==> src/rtl/bcd_disp_pkg.sv <==
// Shared constants and types for the binary-to-BCD converter and the 7-segment display driver.
// Combinational-only content; no latency or backpressure of its own.
package bcd_disp_pkg;

  localparam int NUM_W      = 14;
  localparam int DIGITS     = 4;
  localparam int BCD_W      = 4;
  localparam int SCR_DIGITS = DIGITS + 1;
  localparam int CNT_W      = 4;
  localparam logic [NUM_W-1:0] MAX_VAL = 14'd9999;

  typedef enum logic [1:0] {
    IDLE   = 2'd0,
    SHIFT  = 2'd1,
    FINISH = 2'd2
  } b2b_state_e;

  // Elaboration-time helper: packed BCD digits of a constant, least significant digit in the LSBs.
  function automatic logic [DIGITS*BCD_W-1:0] to_bcd(input int unsigned v);
    logic [DIGITS*BCD_W-1:0] r;
    int unsigned rem;
    r   = '0;
    rem = v;
    for (int i = 0; i < DIGITS; i++) begin
      r[i*BCD_W +: BCD_W] = BCD_W'(rem % 10);
      rem = rem / 10;
    end
    return r;
  endfunction

  localparam logic [DIGITS*BCD_W-1:0] SAT_BCD = to_bcd(int'(MAX_VAL));

endpackage

==> src/rtl/bcd_add3_digit.sv <==
// Double-dabble digit correction: adds 3 to a BCD digit of 5 or more.
// Purely combinational, zero latency, no backpressure.
module bcd_add3_digit
  import bcd_disp_pkg::*;
(
  input  logic [BCD_W-1:0] d_i,
  output logic [BCD_W-1:0] d_o
);

  always_comb begin
    d_o = d_i;
    if (d_i >= BCD_W'(5)) begin
      d_o = d_i + BCD_W'(3);
    end
  end

endmodule

==> src/rtl/bin_to_bcd_4dig.sv <==
// 14-bit binary to 4-digit BCD, one bit per clock; digits valid 15 cycles after start is accepted.
// start is sampled only when idle and never queued; build with BIN2BCD_SAT_EN to clamp overflow to 9999.
module bin_to_bcd_4dig
  import bcd_disp_pkg::*;
(
  input  logic             m_clk,
  input  logic             reset_n,
  input  logic             start,
  input  logic [NUM_W-1:0] bin_in,
  output logic             busy,
  output logic             done,
  output logic             ovf,
  output logic [BCD_W-1:0] bcd0,
  output logic [BCD_W-1:0] bcd1,
  output logic [BCD_W-1:0] bcd2,
  output logic [BCD_W-1:0] bcd3
);

  localparam int SCR_W = SCR_DIGITS * BCD_W;
  localparam int DIG_W = DIGITS * BCD_W;

  b2b_state_e       state_q;
  logic [CNT_W-1:0] cnt_q;
  logic [NUM_W-1:0] shreg_q;
  logic [SCR_W-1:0] scr_q;
  logic             busy_q;
  logic             done_q;
  logic             ovf_q;
  logic [DIG_W-1:0] dig_q;

  logic [SCR_W-1:0]       scr_adj;
  logic [SCR_W+NUM_W-1:0] shift_cat;
  logic                   ovf_d;
  logic [DIG_W-1:0]       dig_d;

  for (genvar g = 0; g < SCR_DIGITS; g++) begin : g_add3
    bcd_add3_digit u_add3 (
      .d_i (scr_q[g*BCD_W +: BCD_W]),
      .d_o (scr_adj[g*BCD_W +: BCD_W])
    );
  end

  // The MSB shifted out is always zero: five digits hold every 14-bit value.
  assign shift_cat = {scr_adj, shreg_q} << 1;

  always_comb begin
    ovf_d = (scr_q[SCR_W-1:DIG_W] != '0) || (scr_q[DIG_W-1:0] > SAT_BCD);
    dig_d = scr_q[DIG_W-1:0];
`ifdef BIN2BCD_SAT_EN
    if (ovf_d) begin
      dig_d = SAT_BCD;
    end
`endif
  end

  always_ff @(posedge m_clk or negedge reset_n) begin
    if (!reset_n) begin
      state_q <= IDLE;
      cnt_q   <= '0;
      shreg_q <= '0;
      scr_q   <= '0;
      busy_q  <= 1'b0;
      done_q  <= 1'b0;
      ovf_q   <= 1'b0;
      dig_q   <= '0;
    end else begin
      done_q <= 1'b0;
      case (state_q)
        IDLE: begin
          if (start) begin
            shreg_q <= bin_in;
            scr_q   <= '0;
            cnt_q   <= CNT_W'(NUM_W - 1);
            busy_q  <= 1'b1;
            state_q <= SHIFT;
          end
        end
        SHIFT: begin
          scr_q   <= shift_cat[SCR_W+NUM_W-1:NUM_W];
          shreg_q <= shift_cat[NUM_W-1:0];
          if (cnt_q == '0) begin
            state_q <= FINISH;
          end else begin
            cnt_q <= cnt_q - 1'b1;
          end
        end
        FINISH: begin
          dig_q   <= dig_d;
          ovf_q   <= ovf_d;
          done_q  <= 1'b1;
          busy_q  <= 1'b0;
          state_q <= IDLE;
        end
        default: state_q <= IDLE;
      endcase
    end
  end

  assign busy = busy_q;
  assign done = done_q;
  assign ovf  = ovf_q;
  assign bcd0 = dig_q[0*BCD_W +: BCD_W];
  assign bcd1 = dig_q[1*BCD_W +: BCD_W];
  assign bcd2 = dig_q[2*BCD_W +: BCD_W];
  assign bcd3 = dig_q[3*BCD_W +: BCD_W];

endmodule

==> config.mk <==
export PLATFORM = asap7
export DESIGN_NAME = bin_to_bcd_4dig
export DESIGN_NICKNAME = d
export VERILOG_FILES = /design/src/rtl/bcd_disp_pkg.sv /design/src/rtl/bcd_add3_digit.sv /design/src/rtl/bin_to_bcd_4dig.sv
export SDC_FILE = /design/constraint.sdc
export NUM_CORES = 1
export LEC_CHECK = 0
export BUFFER_PORTS_ARGS = -buffer_cell BUFx4_ASAP7_75t_R
export CAP_MARGIN = 20
export CORE_UTILIZATION = 40
export CORNER = TC
export CTS_CLUSTER_SIZE = 30
export DETAILED_ROUTE_END_ITERATION = 12
export PLACE_DENSITY_LB_ADDON = 0.15
export SYNTH_ARGS = -nofsm -noshare
export SYNTH_HDL_FRONTEND = slang
export SYNTH_SLANG_ARGS = --single-unit
==> constraint.sdc <==
# times in ps, capacitances in fF
create_clock -name m_clk -period 220 [get_ports m_clk]
set_input_delay 22 -clock m_clk [delete_from_list [all_inputs] [get_ports m_clk]]
set_output_delay 22 -clock m_clk [all_outputs]
set_load 5 [all_outputs]
==> impl_metrics.json, run 1 <==
{
  "run_status": "finished with violations",
  "violations_in_the_final_reports": "setup timing",
  "grt_start_max_net_pins": 60,
  "gp_routability_congestion": 0.5444,
  "holdCritStartpoint": "bin_in[6]",
  "power_report.internal_total_mw": 1.208,
  "rr_startpoint": "state_q[1]",
  "synth-xor-area-share": 0.01444,
  "diodes": 0,
  "period_share": 1.049,
  "grt_overflow": 0,
  "timing.critical_path.slowest_cell_delay_ps": 66,
  "preCtsSetupSlack_ps": -21.55,
  "final_period_minus_worst_setup_slack_ps": 230.9,
  "groute.usage.overall": 0.07187,
  "maxSlewViolCount": 0,
  "cp-start-kind": "flop",
  "criticalPathCategory": "flop to flop",
  "async_reset_ff_frac": 1.000,
  "clk-insertion-delay-late_ps": 62,
  "synth_simple_gate_area_frac": 0.1394,
  "clk_pin_slew_ps": 31,
  "drc": 0,
  "placeable_core_region_um2": 107.5,
  "std_cell_rows": 38,
  "layout.nets": 468,
  "cp_cell_sequence": "BUFx3 > NAND2x2 > BUFx6f > NAND2x1 > OA211x2 > AOI21x1",
  "vdd_ir_drop_max_v": 0.01019,
  "via_count_of_the_first_global_routing_pass": 3100,
  "dpl.hpwl_um": 594.4,
  "cts_inserted_buffers": 9,
  "topRoutingLayerUsed": "M5",
  "rr_worst_depth": 6,
  "io_buffer_count": 35,
  "clk_root_buffer_cell": "BUFx2_ASAP7_75t_R",
  "required_ps": 263,
  "tightestPinTransition_ps": 146.3,
  "syn_inst": 304,
  "synth_cell_types": 29,
  "detailroute.wirelength.m3_um": 469,
  "pwr-share-clk": 0.119,
  "detailedRoute.firstPassIterationCount": 3,
  "rsz0062_at_grt": "yes",
  "drt_first_iter_violations": 92,
  "crit-reg2reg-capture": "shreg_q[4]",
  "maxClockFrequency_ghz": 4.332,
  "floorplan.die.width_um": 12.54,
  "fp.dieH_um": 12.54,
  "dpl-instance-area_um2": 54.27,
  "setup_viol": 23,
  "layout.core_utilization": 0.5482,
  "power_density_nw_per_um2": 33470,
  "yosysWarnings": 1,
  "floorplan.io_pins": 36,
  "combPwrFrac": 0.566,
  "m4WireLength_um": 70,
  "timing.hold.worst.class": "primary input to flop",
  "post-synth-top-area-cell": "DFFASRHQNx1_ASAP7_75t_R",
  "hold_end": "shreg_q[6]",
  "post_synth.cell_area_avg_um2": 0.1462,
  "tritoncts": "done",
  "syn_to_final_growth_pct": 32.58,
  "first_pass_grt_wire_length_um": 1479,
  "relative_slew_slack": 0.5427,
  "main_combinational_cell_family_by_area_after_synthesis": "compound AO/OA/AOI/OAI gates",
  "crit_path_end_kind": "flop",
  "leakage_nw": 43.25,
  "worst-path-max-fanout": 6,
  "holdPathStages": 4,
  "synth_top_cell_area_share": 0.5033,
  "synth-main-ff-cell": "DFFASRHQNx1_ASAP7_75t_R",
  "postLayoutSetupSlackWorst_ps": -10.87,
  "die_area_um2": 157.3,
  "number_of_hold_violations_in_the_final_report": 0,
  "htree_levels": 3,
  "route.final.wire_length_um": 926,
  "postRouteAntennaNets": 0,
  "synth.yosys.seq_area_share": 0.5033,
  "max_cap_violations": 0,
  "power.switching_mw": 0.7642,
  "crit_path_top_delay_cell": "DFFASRHQNx1_ASAP7_75t_R",
  "layout-drive-gt1-share": 0.3794,
  "ys_seq_elements": 59,
  "design_area_um2": 58.92,
  "hold_slack_ps": 6.061,
  "yosys-top-cells-area": "DFFASRHQNx1_ASAP7_75t_R (50%), AO21x1_ASAP7_75t_R (5.9%), OA211x2_ASAP7_75t_R (5.0%)",
  "netlist_area_um2": 44.44,
  "pwr-share-seq": 0.316,
  "fin_skew_ps": 6.650,
  "critical_path.top_delay_family": "flip-flops",
  "crit_arrival_ps": 274,
  "clock_tree.buffer_depth": 2,
  "routed-via-count": 3446,
  "register_to_register_setup_slack_ps": -11,
  "start_util": 0.4135,
  "m2_length_um": 365,
  "synth-compound-area-share": 0.2598,
  "fin_total_pwr_mw": 1.972,
  "synth-adder-area-share": 0,
  "post_drt_via_cell_ratio": 6.477,
  "post_drt_wl_per_cell_um": 1.741,
  "tritoncts_num_sinks": 59,
  "p_sw_frac": 0.3876,
  "critPathBufInv": 2
}
[Yosys cell counts, types with 5 or more instances]
library cell / number
OR3x1_ASAP7_75t_R: 16
AND2x2_ASAP7_75t_R: 5
AND4x1_ASAP7_75t_R: 6
AND3x1_ASAP7_75t_R: 7
BUFx2_ASAP7_75t_R: 13
INVx1_ASAP7_75t_R: 45
AO32x1_ASAP7_75t_R: 13
NAND2x1_ASAP7_75t_R: 23
OA211x2_ASAP7_75t_R: 19
AOI21x1_ASAP7_75t_R: 14
AO21x1_ASAP7_75t_R: 30
OA21x2_ASAP7_75t_R: 21
DFFASRHQNx1_ASAP7_75t_R: 59
[worst max path at each step]
| stage | to | startpoint | cells past startpoint |
|---|---|---|---|
| floorplan | shreg_q[2] | state_q[1] | 5 |
| global placement | scr_q[19] | state_q[1] | 5 |
| detailed placement | scr_q[19] | state_q[1] | 5 |
| CTS | cnt_q[1] | state_q[1] | 6 |
| global route | shreg_q[5] | state_q[0] | 6 |
| finish | shreg_q[4] | state_q[1] | 6 |
[repair_timing]
item	4_1_cts	5_1_grt
hold endpoints to repair	60	10
endpoints found under the setup margin	28	35
gates resized for setup	9	9
hold buffers	5	10
setup buffers	7	5
pin swaps	9	23
gates cloned	3	1
[flip-flops by register name (all words and copies together) (netlist names)]
register / cells
state_q: 2
busy: 1
ovf: 1
scr_q: 20
done: 1
shreg_q: 14
cnt_q: 4
dig_q: 16
[cells by family after synthesis]
| family | Yosys count |
|---|---|
| DFF | 59 |
| xor gates and xnor gates | 4 |
| and+or+nand+nor | 67 |
| AOI/OAI and AO/OA | 108 |
| buffers and inverters | 65 |
| other | 1 |
[layout by cell type (no fill, tap or decap), types with 10 or more instances in the layout]
cell type / instances
BUFx6f_ASAP7_75t_R: 10
BUFx2_ASAP7_75t_R: 29
OA21x2_ASAP7_75t_R: 21
DFFASRHQNx1_ASAP7_75t_R: 59
AO32x1_ASAP7_75t_R: 13
TIEHIx1_ASAP7_75t_R: 59
AOI21x1_ASAP7_75t_R: 14
BUFx4_ASAP7_75t_R: 35
NAND2x1_ASAP7_75t_R: 20
OA211x2_ASAP7_75t_R: 19
BUFx3_ASAP7_75t_R: 29
OR3x1_ASAP7_75t_R: 16
INVx1_ASAP7_75t_R: 43
AO21x1_ASAP7_75t_R: 30
[metal layers]
layer  up-vias  global-route usage
M1        1290                   -
M2        1966              0.1644
M3         166              0.1420
M4          24             0.02131
M5           0             0.02481
M6           0                   0
M7           -                   0
[layout make-up]
cell class | count | area, um2
tap | 76 | 2.216
multi-input combinational | 181 | 18.84
tie | 59 | 2.581
inverter | 47 | 2.129
fill | 586 | 48.57
sequential | 59 | 22.37
timing repair buffer | 94 | 9.156
clock buffer | 16 | 1.633
[metrics by stage]
step,cells,setup TNS (ps)
floorplan,362,-142.3
CTS,516,-72.05
finish,532,-143.0
global placement,486,-198.2
global route,532,-239.8
detailed placement,486,-298.3
[tightest hold or removal path: cells and delay by family]
family / cells / cell delay [ps]
buffers and inverters: 1 / 22
AO/OA/AOI/OAI: 2 / 31
AND/OR/NAND/NOR: 1 / 11
[power by group through the flow]
| stage | combinational [mW] | sequential (mW) | clock (mW) |
|---|---|---|---|
| floorplan | 0.809 | 0.622 | 0 |
| global placement | 1.01 | 0.633 | 0 |
| detailed placement | 1.02 | 0.634 | 0 |
| CTS | 1.07 | 0.623 | 0.237 |
| global route | 1.16 | 0.632 | 0.247 |
| finish | 1.12 | 0.622 | 0.234 |
No activity file was read; power rests on OpenSTA's default activity.
==> run 2: changes to the inputs <==
Settings changed: PLACE_DENSITY_LB_ADDON 0.15 to not set.
Clock period 220 ps to 240 ps, I/O delays scaled along.
==> impl_metrics.json, run 2 (synthesized netlist as in run 1, its figures left out) <==
{
  "layout_common_cells": "DFFASRHQNx1_ASAP7_75t_R (59), TIEHIx1_ASAP7_75t_R (59), INVx1_ASAP7_75t_R (45)",
  "syn_to_final_growth_pct": 24.70,
  "holdCritStartpoint": "bin_in[0]",
  "pwr-share-seq": 0.340,
  "detailedRoute.firstPassIterationCount": 3,
  "setup_viol": 0,
  "pwr-share-clk": 0.129,
  "max_cap_violations": 0,
  "power.switching_mw": 0.6583,
  "m2_length_um": 330,
  "num-fill-cells": 585,
  "die_area_um2": 157.3,
  "holdPathStages": 3,
  "post_drt_via_cell_ratio": 6.426,
  "multiInputGateArea_um2": 18.39,
  "tritoncts_num_sinks": 59,
  "combPwrFrac": 0.531,
  "route.final.wire_length_um": 817,
  "gp_routability_congestion": 0.5344,
  "diodes": 0,
  "first_pass_grt_wire_length_um": 1359,
  "final_setup_tns_ps": 0,
  "grt_start_max_net_pins": 60,
  "detailroute.wirelength.m3_um": 406,
  "layout.core_utilization": 0.5156,
  "floorplan.io_pins": 36,
  "maxSlewViolCount": 0,
  "rr_startpoint": "state_q[0]",
  "layout.nets": 435,
  "run_status": "finished, final reports clean",
  "via_count_of_the_first_global_routing_pass": 2903,
  "fin_skew_ps": 5.456,
  "preCtsSetupSlack_ps": 5.478,
  "relative_slew_slack": 0.5600,
  "largestRegisters": "scr_q x20, dig_q x16, shreg_q x14",
  "largest_register_ff_count": 20,
  "postRouteAntennaNets": 0,
  "timing.hold.worst.class": "primary input to flop",
  "register_to_register_setup_slack_ps": 4,
  "crit_arrival_ps": 279,
  "drt_first_iter_violations": 116,
  "layout-drive-gt1-share": 0.3175,
  "dpl-instance-area_um2": 53.51,
  "m4WireLength_um": 67,
  "cts_setup_buffers": 0,
  "tightestPinTransition_ps": 140.8,
  "rsz0062_at_grt": "no",
  "clk_pin_slew_ps": 28,
  "number_of_hold_violations_in_the_final_report": 0,
  "worst-path-max-fanout": 14,
  "criticalPathCategory": "flop to flop",
  "maxClockFrequency_ghz": 4.236,
  "required_ps": 283,
  "post_place_cells": 480,
  "period_share": 0.9837,
  "ff_latch_area_um2": 22.37,
  "grt_overflow": 0,
  "hold_end": "shreg_q[0]",
  "fp.dieH_um": 12.54,
  "drc": 0,
  "postLayoutSetupSlackWorst_ps": 3.912,
  "io_buffer_count": 35,
  "clk-insertion-delay-late_ps": 61,
  "p_sw_frac": 0.3905,
  "clock_tree.buffer_depth": 2,
  "tritoncts": "done",
  "power_report.internal_total_mw": 1.028,
  "power_density_nw_per_um2": 30420,
  "std_cell_rows": 38,
  "fin_cells": 498,
  "crit_path_end_kind": "flop",
  "groute.usage.overall": 0.06421,
  "dpl.hpwl_um": 576.9,
  "clk_root_buffer_cell": "BUFx2_ASAP7_75t_R",
  "post_drt_wl_per_cell_um": 1.641,
  "top_register": "scr_q",
  "vdd_ir_drop_max_v": 0.009297,
  "routed-via-count": 3200,
  "hold_slack_ps": 6.728,
  "crit-reg2reg-capture": "scr_q[19]",
  "rr_worst_depth": 5,
  "design_area_um2": 55.42,
  "htree_levels": 3,
  "cts_inserted_buffers": 9,
  "start_util": 0.4135,
  "leakage_nw": 38.36,
  "final_period_minus_worst_setup_slack_ps": 236.1,
  "cp-start-kind": "flop",
  "floorplan.die.width_um": 12.54,
  "placeable_core_region_um2": 107.5,
  "fin_total_pwr_mw": 1.686
}
[run 2: changes by cell type in the layout (fill, tap and decap cells not counted)]
cell	previous run	this run
AND2x6_ASAP7_75t_R	1	0
AO21x2_ASAP7_75t_R	2	1
BUFx2_ASAP7_75t_R	29	13
BUFx3_ASAP7_75t_R	29	22
BUFx4f_ASAP7_75t_R	3	1
BUFx6f_ASAP7_75t_R	10	2
BUFx8_ASAP7_75t_R	2	3
INVx1_ASAP7_75t_R	43	45
INVx2_ASAP7_75t_R	3	2
INVx3_ASAP7_75t_R	1	0
NAND2x1_ASAP7_75t_R	20	23
NAND2x2_ASAP7_75t_R	4	1
[run 2: power by group through the flow]
stage | clock, mW | combinational (mW) | sequential [mW]
final | 0.217 | 0.896 | 0.573
after global placement | 0 | 0.889 | 0.581
after global routing | 0.231 | 0.939 | 0.582
after CTS | 0.222 | 0.899 | 0.573
after floorplan | 0 | 0.728 | 0.570
after detailed placement | 0 | 0.898 | 0.583
[run 2: cell type report]
class	instances	share of cell area
timing repair buffer	63	0.1105
multi-input combinational	179	0.3318
sequential	59	0.4036
tie	59	0.04657
inverter	47	0.03762
tap	76	0.03999
clock buffer	15	0.02999
[run 2: critical path, stage by stage, from the launching register on]
cell	delay, ps
DFFASRHQNx1_ASAP7_75t_R	73
AND3x2_ASAP7_75t_R	30
AO21x2_ASAP7_75t_R	40
BUFx3_ASAP7_75t_R	34
NAND2x1_ASAP7_75t_R	16
AO32x1_ASAP7_75t_R	26
[run 2: worst max path at each step]
stage,start,end,slack [ps],cells past startpoint
finish,state_q[0],scr_q[19],4,5
global route,state_q[0],scr_q[19],0.01,5
CTS,state_q[0],scr_q[19],5,5
detailed placement,state_q[0],shreg_q[6],5,6
global placement,state_q[0],scr_q[19],11,5
floorplan,state_q[1],shreg_q[2],-2,5
[run 2: timing repair]
action,CTS,global route
hold endpoints to repair,60,1
gates resized for setup,0,1
setup endpoints to repair,0,1
hold buffers,2,1
[run 2: routing by layer]
metal / vias up / track usage / share of wire
M1: 1220 / - / -
M2: 1814 / 0.1499 / 0.40
M3: 148 / 0.1257 / 0.50
M4: 18 / 0.02404 / 0.082
M5: 0 / 0.01509 / 0.015
M6: 0 / 0 / 0
M7: - / 0 / 0
==> run 3: changes to the inputs <==
Settings changed: GPL_ROUTABILITY_DRIVEN set to 1, RECOVER_POWER set to 50.
==> impl_metrics.json, run 3 (synthesized netlist as in run 1, its figures left out) <==
{
  "layout_common_cells": "DFFASRHQNx1_ASAP7_75t_R (59), TIEHIx1_ASAP7_75t_R (59), INVx1_ASAP7_75t_R (45)",
  "tritoncts": "done",
  "drc": 0,
  "via_count_of_the_first_global_routing_pass": 2903,
  "crit_path_end_kind": "flop",
  "number_of_hold_violations_in_the_final_report": 0,
  "dpl-instance-area_um2": 53.51,
  "start_util": 0.4135,
  "largestRegisters": "scr_q x20, dig_q x16, shreg_q x14",
  "post_drt_via_cell_ratio": 6.424,
  "io_buffer_count": 35,
  "cp_cell_sequence": "AND3x2 > AO21x2 > BUFx3 > NAND2x1 > AO32x1",
  "first_pass_grt_wire_length_um": 1359,
  "maxClockFrequency_ghz": 4.236,
  "fin_skew_ps": 5.456,
  "crit_arrival_ps": 279,
  "critPathBufInv": 1,
  "clk_root_buffer_cell": "BUFx2_ASAP7_75t_R",
  "cts_inserted_buffers": 9,
  "criticalPathCategory": "flop to flop",
  "top_register": "scr_q",
  "layout-drive-gt1-share": 0.3175,
  "diodes": 0,
  "route.final.wire_length_um": 816,
  "cts_setup_buffers": 0,
  "dpl.hpwl_um": 576.9,
  "largest_register_ff_count": 20,
  "post_drt_wl_per_cell_um": 1.639,
  "gp_routability_congestion": 0.5344,
  "fp.dieH_um": 12.54,
  "fin_total_pwr_mw": 1.686,
  "final_period_minus_worst_setup_slack_ps": 236.1,
  "layout.nets": 435,
  "detailroute.wirelength.m3_um": 406,
  "worst-path-max-fanout": 14,
  "postRouteAntennaNets": 0,
  "routed-via-count": 3199,
  "m4WireLength_um": 67,
  "setup_viol": 0,
  "power_density_nw_per_um2": 30440,
  "detailedRoute.firstPassIterationCount": 3,
  "timing.hold.worst.class": "primary input to flop",
  "floorplan.die.width_um": 12.54,
  "floorplan.io_pins": 36,
  "grt_start_max_net_pins": 60,
  "clock_tree.buffer_depth": 2,
  "run_status": "finished, final reports clean",
  "critical_path.top_delay_family": "flip-flops",
  "design_area_um2": 55.39,
  "placeable_core_region_um2": 107.5,
  "rsz0062_at_grt": "no",
  "cp-start-kind": "flop",
  "die_area_um2": 157.3,
  "period_share": 0.9837,
  "syn_to_final_growth_pct": 24.64,
  "clk_pin_slew_ps": 28,
  "clk-insertion-delay-late_ps": 61,
  "m2_length_um": 330,
  "grt_overflow": 0,
  "maxSlewViolCount": 0,
  "relative_slew_slack": 0.1988,
  "tightestPinTransition_ps": 256.4,
  "drt_first_iter_violations": 116,
  "std_cell_rows": 38,
  "tritoncts_num_sinks": 59,
  "groute.usage.overall": 0.06421,
  "num-fill-cells": 585,
  "required_ps": 283,
  "leakage_nw": 38.31,
  "htree_levels": 3,
  "vdd_ir_drop_max_v": 0.009299,
  "crit_path_top_delay_cell": "DFFASRHQNx1_ASAP7_75t_R",
  "timing.critical_path.slowest_cell_delay_ps": 73,
  "max_cap_violations": 0
}
## run 3: changes by cell type in the layout (fill, tap and decap cells not counted)
cell	delta
BUFx2_ASAP7_75t_R	+1
BUFx4_ASAP7_75t_R	-1
## run 3: worst min-delay path: cells and delay by family
kind,cells,cell delay (ps)
AOI/OAI and AO/OA,1,22
buffers and inverters,2,38
## run 3: path summary, 6_finish.rpt
path / startpoint / end / slack (ps) / depth (start not counted)
worst max-delay path: state_q[0] / scr_q[19] / 4 / 5
worst min-delay path: bin_in[0] / shreg_q[0] / 7 / 3
worst max register to register: state_q[0] / scr_q[19] / 4 / 5
worst min register to register: shreg_q[12] / shreg_q[12] / 55 / 1
max in group asynchronous: reset_n / cnt_q[2] / 143 / 3
min in group asynchronous: reset_n / dig_q[4] / 46 / 3
## run 3: what timing repair did
item	4_1_cts	5_1_grt
gates resized for setup	0	1
hold endpoints to repair	60	1
hold buffers	2	1
endpoints found under the setup margin	0	1
## run 3: stage by stage
| stage | setup TNS, ps | util | instances | setup WS [ps] | hold slack (ps) |
|---|---|---|---|---|---|
| floorplan | -6.059 | - | 362 | -1.515 | 2.837 |
| global placement | 0 | 0.4978 | 480 | 10.78 | 56.68 |
| detailed placement | 0 | 0.4978 | 480 | 5.478 | 57.29 |
| CTS | 0 | 0.5147 | 497 | 4.772 | 3.106 |
| global route | 0 | 0.5153 | 498 | 0.01399 | 1.605 |
| finish | 0 | 0.5153 | 498 | 3.912 | 6.728 |
## run 3: routing by layer
metal	part of all wire	GRT usage
M2	0.40	0.1499
M3	0.50	0.1257
M4	0.082	0.02404
M5	0.015	0.01509
M6	0	0
M7	0	0
## run 3: layout make-up
class,instances,area (um2),share of cell area
tie,59,2.581,0.04659
multi-input combinational,179,18.39,0.3319
clock buffer,15,1.662,0.03001
tap,76,2.216,0.04001
timing repair buffer,63,6.094,0.1100
inverter,47,2.085,0.03764
sequential,59,22.37,0.4038
## run 3: power by group
| group | switching (mW) | leakage [nW] | internal, mW |
|---|---|---|---|
| registers | 0.104 | 10.1 | 0.469 |
| clock network | 0.0998 | 2.01 | 0.118 |
| logic | 0.454 | 26.2 | 0.441 |
| total | 0.658 | 38.3 | 1.03 |
